**config.mk**
```make
export PLATFORM = ihp-sg13g2
export DESIGN_NAME = pipeline_hazard_ctrl
export DESIGN_NICKNAME = d
export VERILOG_FILES = /design/src/rtl/pipeline_hazard_ctrl.sv
export SDC_FILE = /design/constraint.sdc
export NUM_CORES = 1
export LEC_CHECK = 0
export ABC_AREA = 1
export BUFFER_PORTS_ARGS = -buffer_cell sg13g2_buf_2
export CORE_ASPECT_RATIO = 0.5
export CORE_MARGIN = 20
export CORE_UTILIZATION = 40
export CTS_CLUSTER_DIAMETER = 60
export DETAILED_ROUTE_END_ITERATION = 12
export PLACE_DENSITY_LB_ADDON = 0.12
export SYNTH_ARGS = -nofsm -noshare
export SYNTH_HDL_FRONTEND = slang
export SYNTH_SLANG_ARGS = --single-unit
```
**constraint.sdc**
```tcl
create_clock -name clk -period 1.78 [get_ports clk]
set_input_delay 0.178 -clock clk [delete_from_list [all_inputs] [get_ports clk]]
set_output_delay 0.178 -clock clk [all_outputs]
set_load 0.02 [all_outputs]
```
**src/rtl/pipeline_hazard_ctrl.sv**
```systemverilog
// Hazard and sequencing controller for the 5-stage pipeline.
// Ports: clk, rst (async, active-high); hazard inputs id_rs, id_rt,
//   id_uses_rt, idex_memread, idex_rt, ex_branch_taken, ex_jump,
//   mem_busy, halt_req; latch controls pc_en, ifid_en, ifid_flush,
//   idex_en, idex_bubble, exmem_en; status halted, stall_count,
//   flush_count.
module pipeline_hazard_ctrl #(
   parameter int DRAIN_CYCLES = 4,
   parameter int CNT_W        = 16
) (
   input  logic             clk,
   input  logic             rst,
   input  logic [4:0]       id_rs,
   input  logic [4:0]       id_rt,
   input  logic             id_uses_rt,
   input  logic             idex_memread,
   input  logic [4:0]       idex_rt,
   input  logic             ex_branch_taken,
   input  logic             ex_jump,
   input  logic             mem_busy,
   input  logic             halt_req,
   output logic             pc_en,
   output logic             ifid_en,
   output logic             ifid_flush,
   output logic             idex_en,
   output logic             idex_bubble,
   output logic             exmem_en,
   output logic             halted,
   output logic [CNT_W-1:0] stall_count,
   output logic [CNT_W-1:0] flush_count
);

   typedef enum logic [1:0] {
      RUN    = 2'd0,
      DRAIN  = 2'd1,
      HALTED = 2'd2
   } state_t;

   localparam logic [2:0] DRAIN_LAST = 3'(DRAIN_CYCLES - 1);

   state_t     state;
   state_t     state_nxt;
   logic [2:0] drain_cnt;
   logic [2:0] drain_cnt_nxt;
   logic       lu;
   logic       rd;
   logic       stall_inc;
   logic       flush_inc;

   // $zero is never a real dependence, so rt==0 cannot stall.
   assign lu = idex_memread && (idex_rt != 5'd0) &&
               ((idex_rt == id_rs) ||
                (id_uses_rt && (idex_rt == id_rt)));
   assign rd = ex_branch_taken || ex_jump;

   // State register
   always_ff @(posedge clk or posedge rst) begin
      if (rst) begin
         state     <= RUN;
         drain_cnt <= 3'd0;
      end else begin
         state     <= state_nxt;
         drain_cnt <= drain_cnt_nxt;
      end
   end

   // Next-state logic
   always_comb begin
      state_nxt     = state;
      drain_cnt_nxt = drain_cnt;
      stall_inc     = 1'b0;
      flush_inc     = 1'b0;
      unique case (state)
         RUN, DRAIN: begin
            if (mem_busy) begin
               stall_inc = 1'b1;
            end else if (rd) begin
               flush_inc = 1'b1;
            end else if (lu) begin
               stall_inc = 1'b1;
            end else if (state == RUN) begin
               if (halt_req) begin
                  state_nxt     = DRAIN;
                  drain_cnt_nxt = 3'd0;
               end
            end else begin
               if (drain_cnt == DRAIN_LAST) begin
                  state_nxt = HALTED;
               end else begin
                  drain_cnt_nxt = drain_cnt + 3'd1;
               end
            end
         end
         HALTED: begin
            if (!halt_req) begin
               state_nxt = RUN;
            end
         end
         default: begin
            state_nxt     = RUN;
            drain_cnt_nxt = 3'd0;
         end
      endcase
   end

   // Output logic; reset holds the pipeline empty.
   always_comb begin
      pc_en       = 1'b0;
      ifid_en     = 1'b0;
      ifid_flush  = 1'b0;
      idex_en     = 1'b0;
      idex_bubble = 1'b0;
      exmem_en    = 1'b0;
      if (rst) begin
         ifid_flush  = 1'b1;
         idex_bubble = 1'b1;
      end else begin
         unique case (state)
            RUN, DRAIN: begin
               if (mem_busy) begin
                  pc_en = 1'b0;
               end else if (rd) begin
                  // Redirect also wins in DRAIN so PC keeps the target.
                  pc_en       = 1'b1;
                  ifid_en     = 1'b1;
                  ifid_flush  = 1'b1;
                  idex_en     = 1'b1;
                  idex_bubble = 1'b1;
                  exmem_en    = 1'b1;
               end else if (lu) begin
                  idex_en     = 1'b1;
                  idex_bubble = 1'b1;
                  exmem_en    = 1'b1;
               end else if (state == RUN) begin
                  pc_en    = 1'b1;
                  ifid_en  = 1'b1;
                  idex_en  = 1'b1;
                  exmem_en = 1'b1;
               end else begin
                  ifid_en    = 1'b1;
                  ifid_flush = 1'b1;
                  idex_en    = 1'b1;
                  exmem_en   = 1'b1;
               end
            end
            default: begin
               pc_en = 1'b0;
            end
         endcase
      end
   end

   // Status registers; counters stick at all-ones.
   always_ff @(posedge clk or posedge rst) begin
      if (rst) begin
         halted      <= 1'b0;
         stall_count <= '0;
         flush_count <= '0;
      end else begin
         halted <= (state == HALTED);
         if (stall_inc && (stall_count != '1)) begin
            stall_count <= stall_count + 1'b1;
         end
         if (flush_inc && (flush_count != '1)) begin
            flush_count <= flush_count + 1'b1;
         end
      end
   end

endmodule

```
==> impl_metrics.toml, run 1 <==
[layout]
drive_above_1_share_pct = 23.9
multi_input_area_um2 = 1960
fillers = 582
fin_area_um2 = 5020
antenna_cells = 0
final_cells = 377
post-route-util_pct = 52.1
areaGrowthSynthToFinish_pct = 24.2
seqCellArea_um2 = 1860
final_nets = 400

[routing]
drtPass1Iterations = 4
drtAntennaViolNets = 0
via_count = 2002
drt-vias-per-instance = 5.31
wl_per_cell_um = 20.4
drc_errors = 0
drt_iter0_drc = 46
routed_wl_mm = 7.70

[grt]
grt_usage_pct = 5.43
grt_max_degree = 9
grt_pass1_wl_mm = 12.9
gr-total-overflow = 0
grt_pass1_vias = 2145
antenna_found_initial = 0

[logic_synthesis]
yosysSeqAreaShare_pct = 46.1
synthesis.area_um2 = 4040
synth_area_leader_cell = "dfrbpq_1"
synth-seq-cells = 38
synth.most_common_cell = "nand2_1"
synth_warnings = 1
synthCells = 278
yosys-top-cells-area = "dfrbpq_1 46%, nand3_1 12%, nand2_1 10%"
ys.flop_type = "dfrbpq_1"
netlist.area_leader.share_pct = 46.1
avgSynthCellArea_um2 = 14.5
syn_nets = 301
ys_top_cells_by_count = "56 x nand2_1, 52 x nand3_1, 38 x dfrbpq_1, 25 x inv_1, 21 x nor2_1"
yosysUniqueCellTypes = 24

[floorplanning]
start_util_pct = 41.9
rows = 18
ios = 62
core-area_um2 = 9630
taps = 0
fp.dieW_um = 182
die-area_um2 = 20200
fp.dieH_um = 111

[worst_setup_path]
critPathMaxFanout = 8
crit_required_ns = 1.83
crit_arrival_ns = 1.65
crit_type = "reg2reg"
cp-start-kind = "flip-flop"
crit_path_end_kind = "flip-flop"

[timing]
finalSetupViolCount = 0
drv_slew = 0
max_freq_mhz = 625
rsz0062_at_grt = "false"
fin_worst_skew_ns = 0.00417
tightest_slew_ns = 0.224
hold_viol = 0
min_period_ns = 1.60
timing.final.crit_share_pct = 89.9
setup_tns_ns = 0
max_slew_margin_pct = 91.1
drv_fanout = 0

[placed_design]
dp.final_hpwl_mm = 6.13
dp.cells = 360
place.gp.congestion = 0.554
portBuffers = 61
placed_area_um2 = 4730

[power_and_ir_drop]
seqPwrFrac_pct = 55.3
p_leak_nw = 310
swShare_pct = 24.1
max-vdd-ir-drop_uv = 13200
p_comb_share_pct = 21.4
clkPwrFrac_pct = 23.3
p_total_mw = 2.59
power_density_nw_per_um2 = 516
p_sw_mw = 0.624
p_int_mw = 1.96

[clock_tree]
clockBufferDepth = 2
root_buffer = "buf_8"
htree_num_levels = 3
cts.clk_slew.worst_paths_ns = 0.03
cts_sinks = 38
cts_made_buffers = 9
clk_latency_ns = 0.17
cts_hold_buf = 0
cts_tree = "done"

[run]
drv_cap = 0

[outcome]
status = "finished, final reports clean"

[min_path]
hp-class = "in2reg"
==> what timing repair did <==
item	in CTS	in global routing
setup endpoints to repair	0	30
gates resized for setup	0	4
setup buffers	0	6
==> per-layer routing <==
layer	vias to the layer above	share of wire (%)	wire [um]	track usage, %
Metal5	-	0	0	0
Metal4	0	0.62	48	0
Metal3	16	45	3460	8.72
Metal2	851	54	4190	13.6
Metal1	1135	-	-	-
==> cells by family after synthesis <==
| kind of cell | share of synthesized area, % |
|---|---|
| and+or+nand+nor | 33.4 |
| DFF | 46.1 |
| buffers and inverters | 5.53 |
| xor gates and xnor gates | 9.35 |
| AOI/OAI and AO/OA | 5.62 |
==> power by group through the flow <==
stage,sequential [mW],combinational (mW),clock (mW)
after global placement,1.44,0.549,0
after detailed placement,1.44,0.558,0
after CTS,1.43,0.561,0.617
after global routing,1.45,0.619,0.651
final,1.43,0.553,0.602
after floorplan,1.50,0.294,0
==> registers in the layout, summed over array words and instances, names as in the netlist <==
| name | cells |
|---|---|
| halted | 1 |
| stall_count | 16 |
| state | 2 |
| drain_cnt | 3 |
| flush_count | 16 |
==> metrics by stage <==
| step | worst slack [ns] | hold slack, ns |
|---|---|---|
| 6_report | 0.179 | 0.206 |
| 3_5_place_dp | 0.0561 | 0.279 |
| 5_1_grt | 0.0172 | 0.208 |
| 4_1_cts | 0.0225 | 0.192 |
| 2_1_floorplan | 0.0516 | 0.262 |
| 3_3_place_gp | 0.144 | 0.274 |
==> cells in the final DEF (no fill, tap or decap) <==
master,synthesis,final
buf_2,3,65
nand2_1,56,53
nand3_1,52,52
dfrbpq_1,38,38
buf_1,3,30
inv_1,25,27
nor2_1,21,21
xnor2_1,13,13
xor2_1,13,13
a21oi_1,13,13
buf_8,1,10
o21ai_1,9,9
nor2b_1,8,8
nand2_2,3,6
nor2b_2,4,4
nor3_2,4,4
nand4_1,3,3
nor3_1,2,2
nand3b_1,2,2
nand2b_1,1,1
nor4_1,1,1
a21oi_2,1,1
a21o_1,1,1
==> cell type report <==
| cell class | count | share of cell area [%] |
|---|---|---|
| Multi-Input combinational cell | 207 | 39.1 |
| Sequential cell | 38 | 37.1 |
| Inverter | 25 | 2.71 |
| Clock inverter | 2 | 0.217 |
| Timing Repair Buffer | 96 | 16.6 |
| Clock buffer | 9 | 4.23 |
==> critical path, stage by stage, from the launching register on <==
cell and delay [ns]:
dfrbpq_1 0.19, nand2_2 0.07, nor2b_2 0.08, nand2_2 0.07, nor2b_2 0.07, nand3_1 0.12, nor2b_2 0.08, nand2_2 0.07
nor2b_2 0.08, nand2_2 0.08, nor3_2 0.09, nand3_1 0.12, buf_1 0.09, nand2_2 0.07, buf_8 0.10, nand2_1 0.05
nand2_1 0.03
==> worst paths after layout <==
check / slack, ns / startpoint / endpoint / cells past startpoint
setup reg to reg: 0.18 / flush_count[1] / flush_count[1] / 16
setup / recovery: 0.18 / flush_count[1] / flush_count[1] / 16
hold reg to reg: 0.29 / drain_cnt[1] / drain_cnt[1] / 2
min in group asynchronous: 0.40 / rst / flush_count[9] / 2
hold / removal: 0.21 / halt_req / state[1] / 3
max in group asynchronous: 0.95 / rst / stall_count[6] / 4
Note: power is estimated with default switching activity, not from simulation.
==> run 2: changes to the inputs <==
- CORE_ASPECT_RATIO: 0.5 -> 0.75
- CORE_UTILIZATION: 40 -> 49
- TNS_END_PERCENT: default -> 50
==> run 2 against run 1 <==
Worst hold slack got worse by 0.031 ns. First-iteration DRC count rose by 46%. Clock skew rose by 0.0014 ns. Clock power fell by 37%. Die area fell by 15%. Maximum frequency fell by 1.1%. Count of clock-buffer cells in the layout did not move. Final cell count fell by 1.6%. Global-route usage rose by 1.1 points. Routed wire length rose by 2.5%.
==> impl_metrics.toml, run 2 (synthesis results as in run 1) <==
[layout]
fin_area_um2 = 4900
final_common_cell = "buf_2"
reg_top3 = "flush_count: 16 flops, stall_count: 16 flops, drain_cnt: 3 flops"
antenna_cells = 0
final_nets = 394
areaGrowthSynthToFinish_pct = 21.4
drive_above_1_share_pct = 25.1
final_cell_mix = "64 x buf_2, 52 x nand3_1, 52 x nand2_1, 36 x dfrbpq_1, 27 x inv_1"

[routing]
drc_errors = 0
drtAntennaViolNets = 0
wl_per_cell_um = 21.3
routed_wl_mm = 7.89
drtPass1Iterations = 4
via_count = 2002
drt-vias-per-instance = 5.40
drt_iter0_drc = 67

[placed_design]
portBuffers = 61
place.gp.congestion = 0.591
dp.final_hpwl_mm = 6.31
pre_cts_slack_ns = -0.00172
placed_area_um2 = 4710

[clock_tree]
cts_made_buffers = 9
cts.clk_slew.worst_paths_ns = 0.04
htree_num_levels = 3
root_buffer = "buf_4"
cts_tree = "done"
clk_latency_ns = 0.22
cts_sinks = 38
clockBufferDepth = 2

[worst_setup_path]
crit_path_end_kind = "flip-flop"
worstSetupStartpoint = "flush_count[1]"
cp-start-kind = "flip-flop"
crit_required_ns = 1.88
critPathMaxFanout = 8
crit_type = "reg2reg"
reg2reg_depth = 15
crit_arrival_ns = 1.72
r2r_start = "flush_count[1]"

[power_and_ir_drop]
p_leak_nw = 208
seqPwrFrac_pct = 60.9
max-vdd-ir-drop_uv = 8180
power_density_nw_per_um2 = 482
p_int_mw = 1.78
swShare_pct = 24.9
p_sw_mw = 0.590
p_comb_share_pct = 23.1
clkPwrFrac_pct = 15.9
p_total_mw = 2.37

[grt]
grt_max_degree = 9
antenna_found_initial = 0
grt_pass1_vias = 2137
grt_pass1_wl_mm = 12.8
grt_usage_pct = 6.49
gr-total-overflow = 0

[timing]
max_slew_margin_pct = 91.7
fin_worst_skew_ns = 0.00561
max_freq_mhz = 618
min_period_ns = 1.62
tightest_slew_ns = 0.208
drv_slew = 0
rsz0062_at_grt = "true"
finalSetupViolCount = 0
drv_fanout = 0
hold_viol = 0
setup_slack_ns = 0.162
timing.final.crit_share_pct = 90.9

[floorplanning]
die-area_um2 = 17200
fp.dieH_um = 119
start_util_pct = 51.0
ios = 62
taps = 0
fp.dieW_um = 145
core-area_um2 = 7910
rows = 20

[run]
drv_cap = 0

[outcome]
status = "finished, final reports clean"

[min_path]
hp-start = "halt_req"
whs_path_depth = 3
hp-class = "in2reg"
## run 2: changes by cell type in the layout (fill, tap and decap cells not counted)
cell	change
nand2_2	+1
buf_4	+10
dfrbpq_2	+2
dfrbpq_1	-2
nand2_1	-1
buf_8	-9
buf_1	-6
buf_2	-1
## run 2: final cells by class
type	count	area, um^2
Sequential cell	38	1870
Clock buffer	9	131
Clock inverter	2	10.9
Timing Repair Buffer	90	793
Multi-Input combinational cell	207	1970
Fill cell	444	3010
Inverter	25	136
## run 2: power by group through the flow
stage | clock (mW) | combinational [mW] | sequential (mW)
6_report | 0.377 | 0.547 | 1.44
5_1_grt | 0.426 | 0.604 | 1.46
4_1_cts | 0.392 | 0.552 | 1.43
3_5_place_dp | 0 | 0.546 | 1.45
3_3_place_gp | 0 | 0.535 | 1.45
2_1_floorplan | 0 | 0.294 | 1.50
## run 2: through the flow
stage | util [%] | TNS [ns] | instances | hold WS, ns
after floorplan | - | 0 | 278 | 0.262
after global placement | 59.5 | 0 | 357 | 0.272
after detailed placement | 59.5 | -0.00259 | 357 | 0.288
after CTS | 61.7 | 0 | 371 | 0.161
after global routing | 62.0 | 0 | 371 | 0.158
final | 62.0 | 0 | 371 | 0.175
## run 2: worst paths after layout
check	to	slack, ns
min in group asynchronous	state[0]	0.29
max reg2reg	flush_count[1]	0.16
max	flush_count[1]	0.16
max in group asynchronous	stall_count[1]	1.04
min	state[1]	0.18
min reg2reg	drain_cnt[2]	0.30
## run 2: worst max-delay path, stage by stage (launching register included)
cell      delay, ns
dfrbpq_2       0.21
nand2_2        0.07
nor2b_2        0.08
nand2_2        0.07
nor2b_2        0.08
nand3_1        0.12
nor2b_2        0.09
nand2_2        0.07
nor2b_2        0.08
nand2_2        0.08
nor3_2         0.10
nand3_1        0.16
nand2_2        0.07
buf_4          0.12
nand2_1        0.05
nand2_1        0.04
## run 2: routing by layer
metal   wire length [um]  up-vias  global-route usage, %  part of all wire, %
Metal3              3810       17                   11.3                   48
Metal5                 0        -                      0                    0
Metal1                 -     1118                      -                    -
Metal2              4020      867                   15.1                   51
Metal4                60        0                      0                 0.76
## run 2: what timing repair did
item | CTS | global route
setup buffers | 3 | 1
pin swaps | 1 | 2
hold buffers | 0 | 0
setup endpoints to repair | 8 | 29
gates resized for setup | 1 | 8
==> run 3: changes to the inputs <==
- CORE_UTILIZATION: 49 -> 50
- CTS_BUF_LIST: default -> sg13g2_buf_8
==> run 3 against run 2 <==
Routed wire length rose by 0.72%. Worst hold slack improved by 0.024 ns. Global-route usage rose by 0.38 points. Setup slack improved by 0.0051 ns. First-iteration DRC count fell by 22%. Non-clock buffer count rose by 1. Critical endpoint is now flush_count[8].
==> impl_metrics.toml, run 3 (synthesis results as in run 1) <==
[outcome]
status = "finished, final reports clean"

[placed_design]
dp.final_hpwl_mm = 6.43
place.gp.congestion = 0.586
portBuffers = 61
dp.cells = 356
pre_cts_slack_ns = -0.0230

[power_and_ir_drop]
seqPwrFrac_pct = 56.3
p_int_mw = 1.96
clkPwrFrac_pct = 23.2
p_leak_nw = 182
swShare_pct = 24.0
p_comb_share_pct = 20.5
power_density_nw_per_um2 = 516
max-vdd-ir-drop_uv = 4650
p_sw_mw = 0.617
p_total_mw = 2.58

[grt]
grt_pass1_vias = 2190
antenna_found_initial = 0
grt_usage_pct = 6.87
grt_max_degree = 9
grt_pass1_wl_mm = 13.1
gr-total-overflow = 0

[timing]
whs_ns = 0.199
finalSetupViolCount = 0
max_freq_mhz = 620
timing.final.crit_share_pct = 90.6
min_period_ns = 1.61
hold_viol = 0
fin_worst_skew_ns = 0.00314
tightest_slew_ns = 0.260
max_slew_margin_pct = 89.6
setup_slack_ns = 0.167
drv_fanout = 0
drv_slew = 0

[worst_setup_path]
crit_required_ns = 1.83
cp_common_cell = "nand2_2"
crit_chain = "nand2_2 > nor2b_2 > nand2_2 > nor2b_2 > nand3_1 > nor2b_2 > nand2_2 > nor2b_2 > nand2_2 > nor3_2 > nand3_1 > buf_4 > nand2_2 > buf_8 > nand2_1 > nand2_1"
slowest_stage = "dfrbpq_2"
cp.buffers_inverters = 2
critPathTopFamily = "simple AND/OR/NAND/NOR gates"
crit_type = "reg2reg"
crit_path_end_kind = "flip-flop"
cp-start-kind = "flip-flop"
critPathMaxFanout = 7
crit_arrival_ns = 1.66
slowest_delay_ns = 0.20
reg2reg_slack_ns = 0.17

[routing]
drtPass1Iterations = 4
drtAntennaViolNets = 0
drc_errors = 0
via_count = 2008
routed_wl_mm = 7.95
drt-vias-per-instance = 5.40
wl_per_cell_um = 21.4
drt_iter0_drc = 52

[clock_tree]
cts_sinks = 38
htree_num_levels = 3
cts_hold_buf = 0
clockBufferDepth = 2
cts.clk_slew.worst_paths_ns = 0.03
cts_tree = "done"
clk_latency_ns = 0.17
cts_made_buffers = 9
root_buffer = "buf_8"

[floorplanning]
rows = 19
start_util_pct = 54.5
die-area_um2 = 16900
core-area_um2 = 7410
fp.dieH_um = 118
ios = 62
fp.dieW_um = 144
taps = 0

[min_path]
hp-class = "in2reg"

[layout]
fillers = 371
final_nets = 395
reg_top3 = "flush_count: 16 flops, stall_count: 16 flops, drain_cnt: 3 flops"
final_cells = 372
drive_above_1_share_pct = 25.3
final_common_cell = "buf_2"
antenna_cells = 0
areaGrowthSynthToFinish_pct = 23.6
final_cell_mix = "66 x buf_2, 53 x nand2_1, 52 x nand3_1, 36 x dfrbpq_1, 27 x inv_1"

[run]
drv_cap = 0
-- run 3: cell count changes in the layout (fill, tap and decap cells not counted) --
cell     change
buf_2        +2
buf_4        -9
nand2_2      -1
buf_8        +9
buf_1        -1
nand2_1      +1
-- run 3: worst paths after layout --
path | start | to | cells after the start
max reg2reg | flush_count[1] | flush_count[8] | 16
max in group asynchronous | rst | stall_count[12] | 4
min reg2reg | drain_cnt[1] | drain_cnt[1] | 2
max | flush_count[1] | flush_count[8] | 16
min in group asynchronous | rst | stall_count[14] | 2
min | halt_req | state[1] | 3
-- run 3: what timing repair did --
item                                   CTS  global route
setup endpoints to repair                7            30
pin swaps                                1             1
setup buffers                            1             4
gates resized for setup                  0             5
endpoints found under the hold margin    0             0
-- run 3: final cells by class --
| type | instances | area, um^2 | area share [%] |
|---|---|---|---|
| repair buffers | 91 | 804 | 16.1 |
| clock buffers | 9 | 212 | 4.25 |
| multi-input cells | 207 | 1960 | 39.3 |
| clock inverters | 2 | 10.9 | 0.218 |
| inverters | 25 | 136 | 2.73 |
| flip-flops and latches | 38 | 1870 | 37.4 |
-- run 3: metrics by stage --
| step | util [%] | TNS, ns | instance area, um^2 |
|---|---|---|---|
| 2_1_floorplan | - | 0 | 4040 |
| 3_3_place_gp | 63.5 | 0 | 4710 |
| 3_5_place_dp | 63.5 | -0.0755 | 4710 |
| 4_1_cts | 66.7 | 0 | 4950 |
| 5_1_grt | 67.3 | -0.00241 | 4990 |
| 6_report | 67.3 | 0 | 4990 |
-- run 3: worst reg2reg max path: stages, from the launching register on --
cell      delay [ns]
dfrbpq_2        0.20
nand2_2         0.07
nor2b_2         0.07
nand2_2         0.07
nor2b_2         0.08
nand3_1         0.12
nor2b_2         0.08
nand2_2         0.07
nor2b_2         0.08
nand2_2         0.08
nor3_2          0.09
nand3_1         0.10
buf_4           0.10
nand2_2         0.07
buf_8           0.11
nand2_1         0.04
nand2_1         0.04
-- run 3: power groups by stage --
stage | Sequential, mW | Clock [mW] | Combinational (mW)
6_report | 1.45 | 0.599 | 0.528
2_1_floorplan | 1.50 | 0 | 0.294
4_1_cts | 1.45 | 0.614 | 0.534
5_1_grt | 1.47 | 0.645 | 0.596
3_5_place_dp | 1.45 | 0 | 0.534
3_3_place_gp | 1.45 | 0 | 0.524
-- run 3: layer usage --
| metal | vias up | global-route usage, % | routed length [um] |
|---|---|---|---|
| Metal1 | 1123 | - | - |
| Metal2 | 876 | 15.2 | 3920 |
| Metal4 | 0 | 0 | 65 |
| Metal3 | 9 | 12.5 | 3960 |
| Metal5 | - | 0 | 0 |
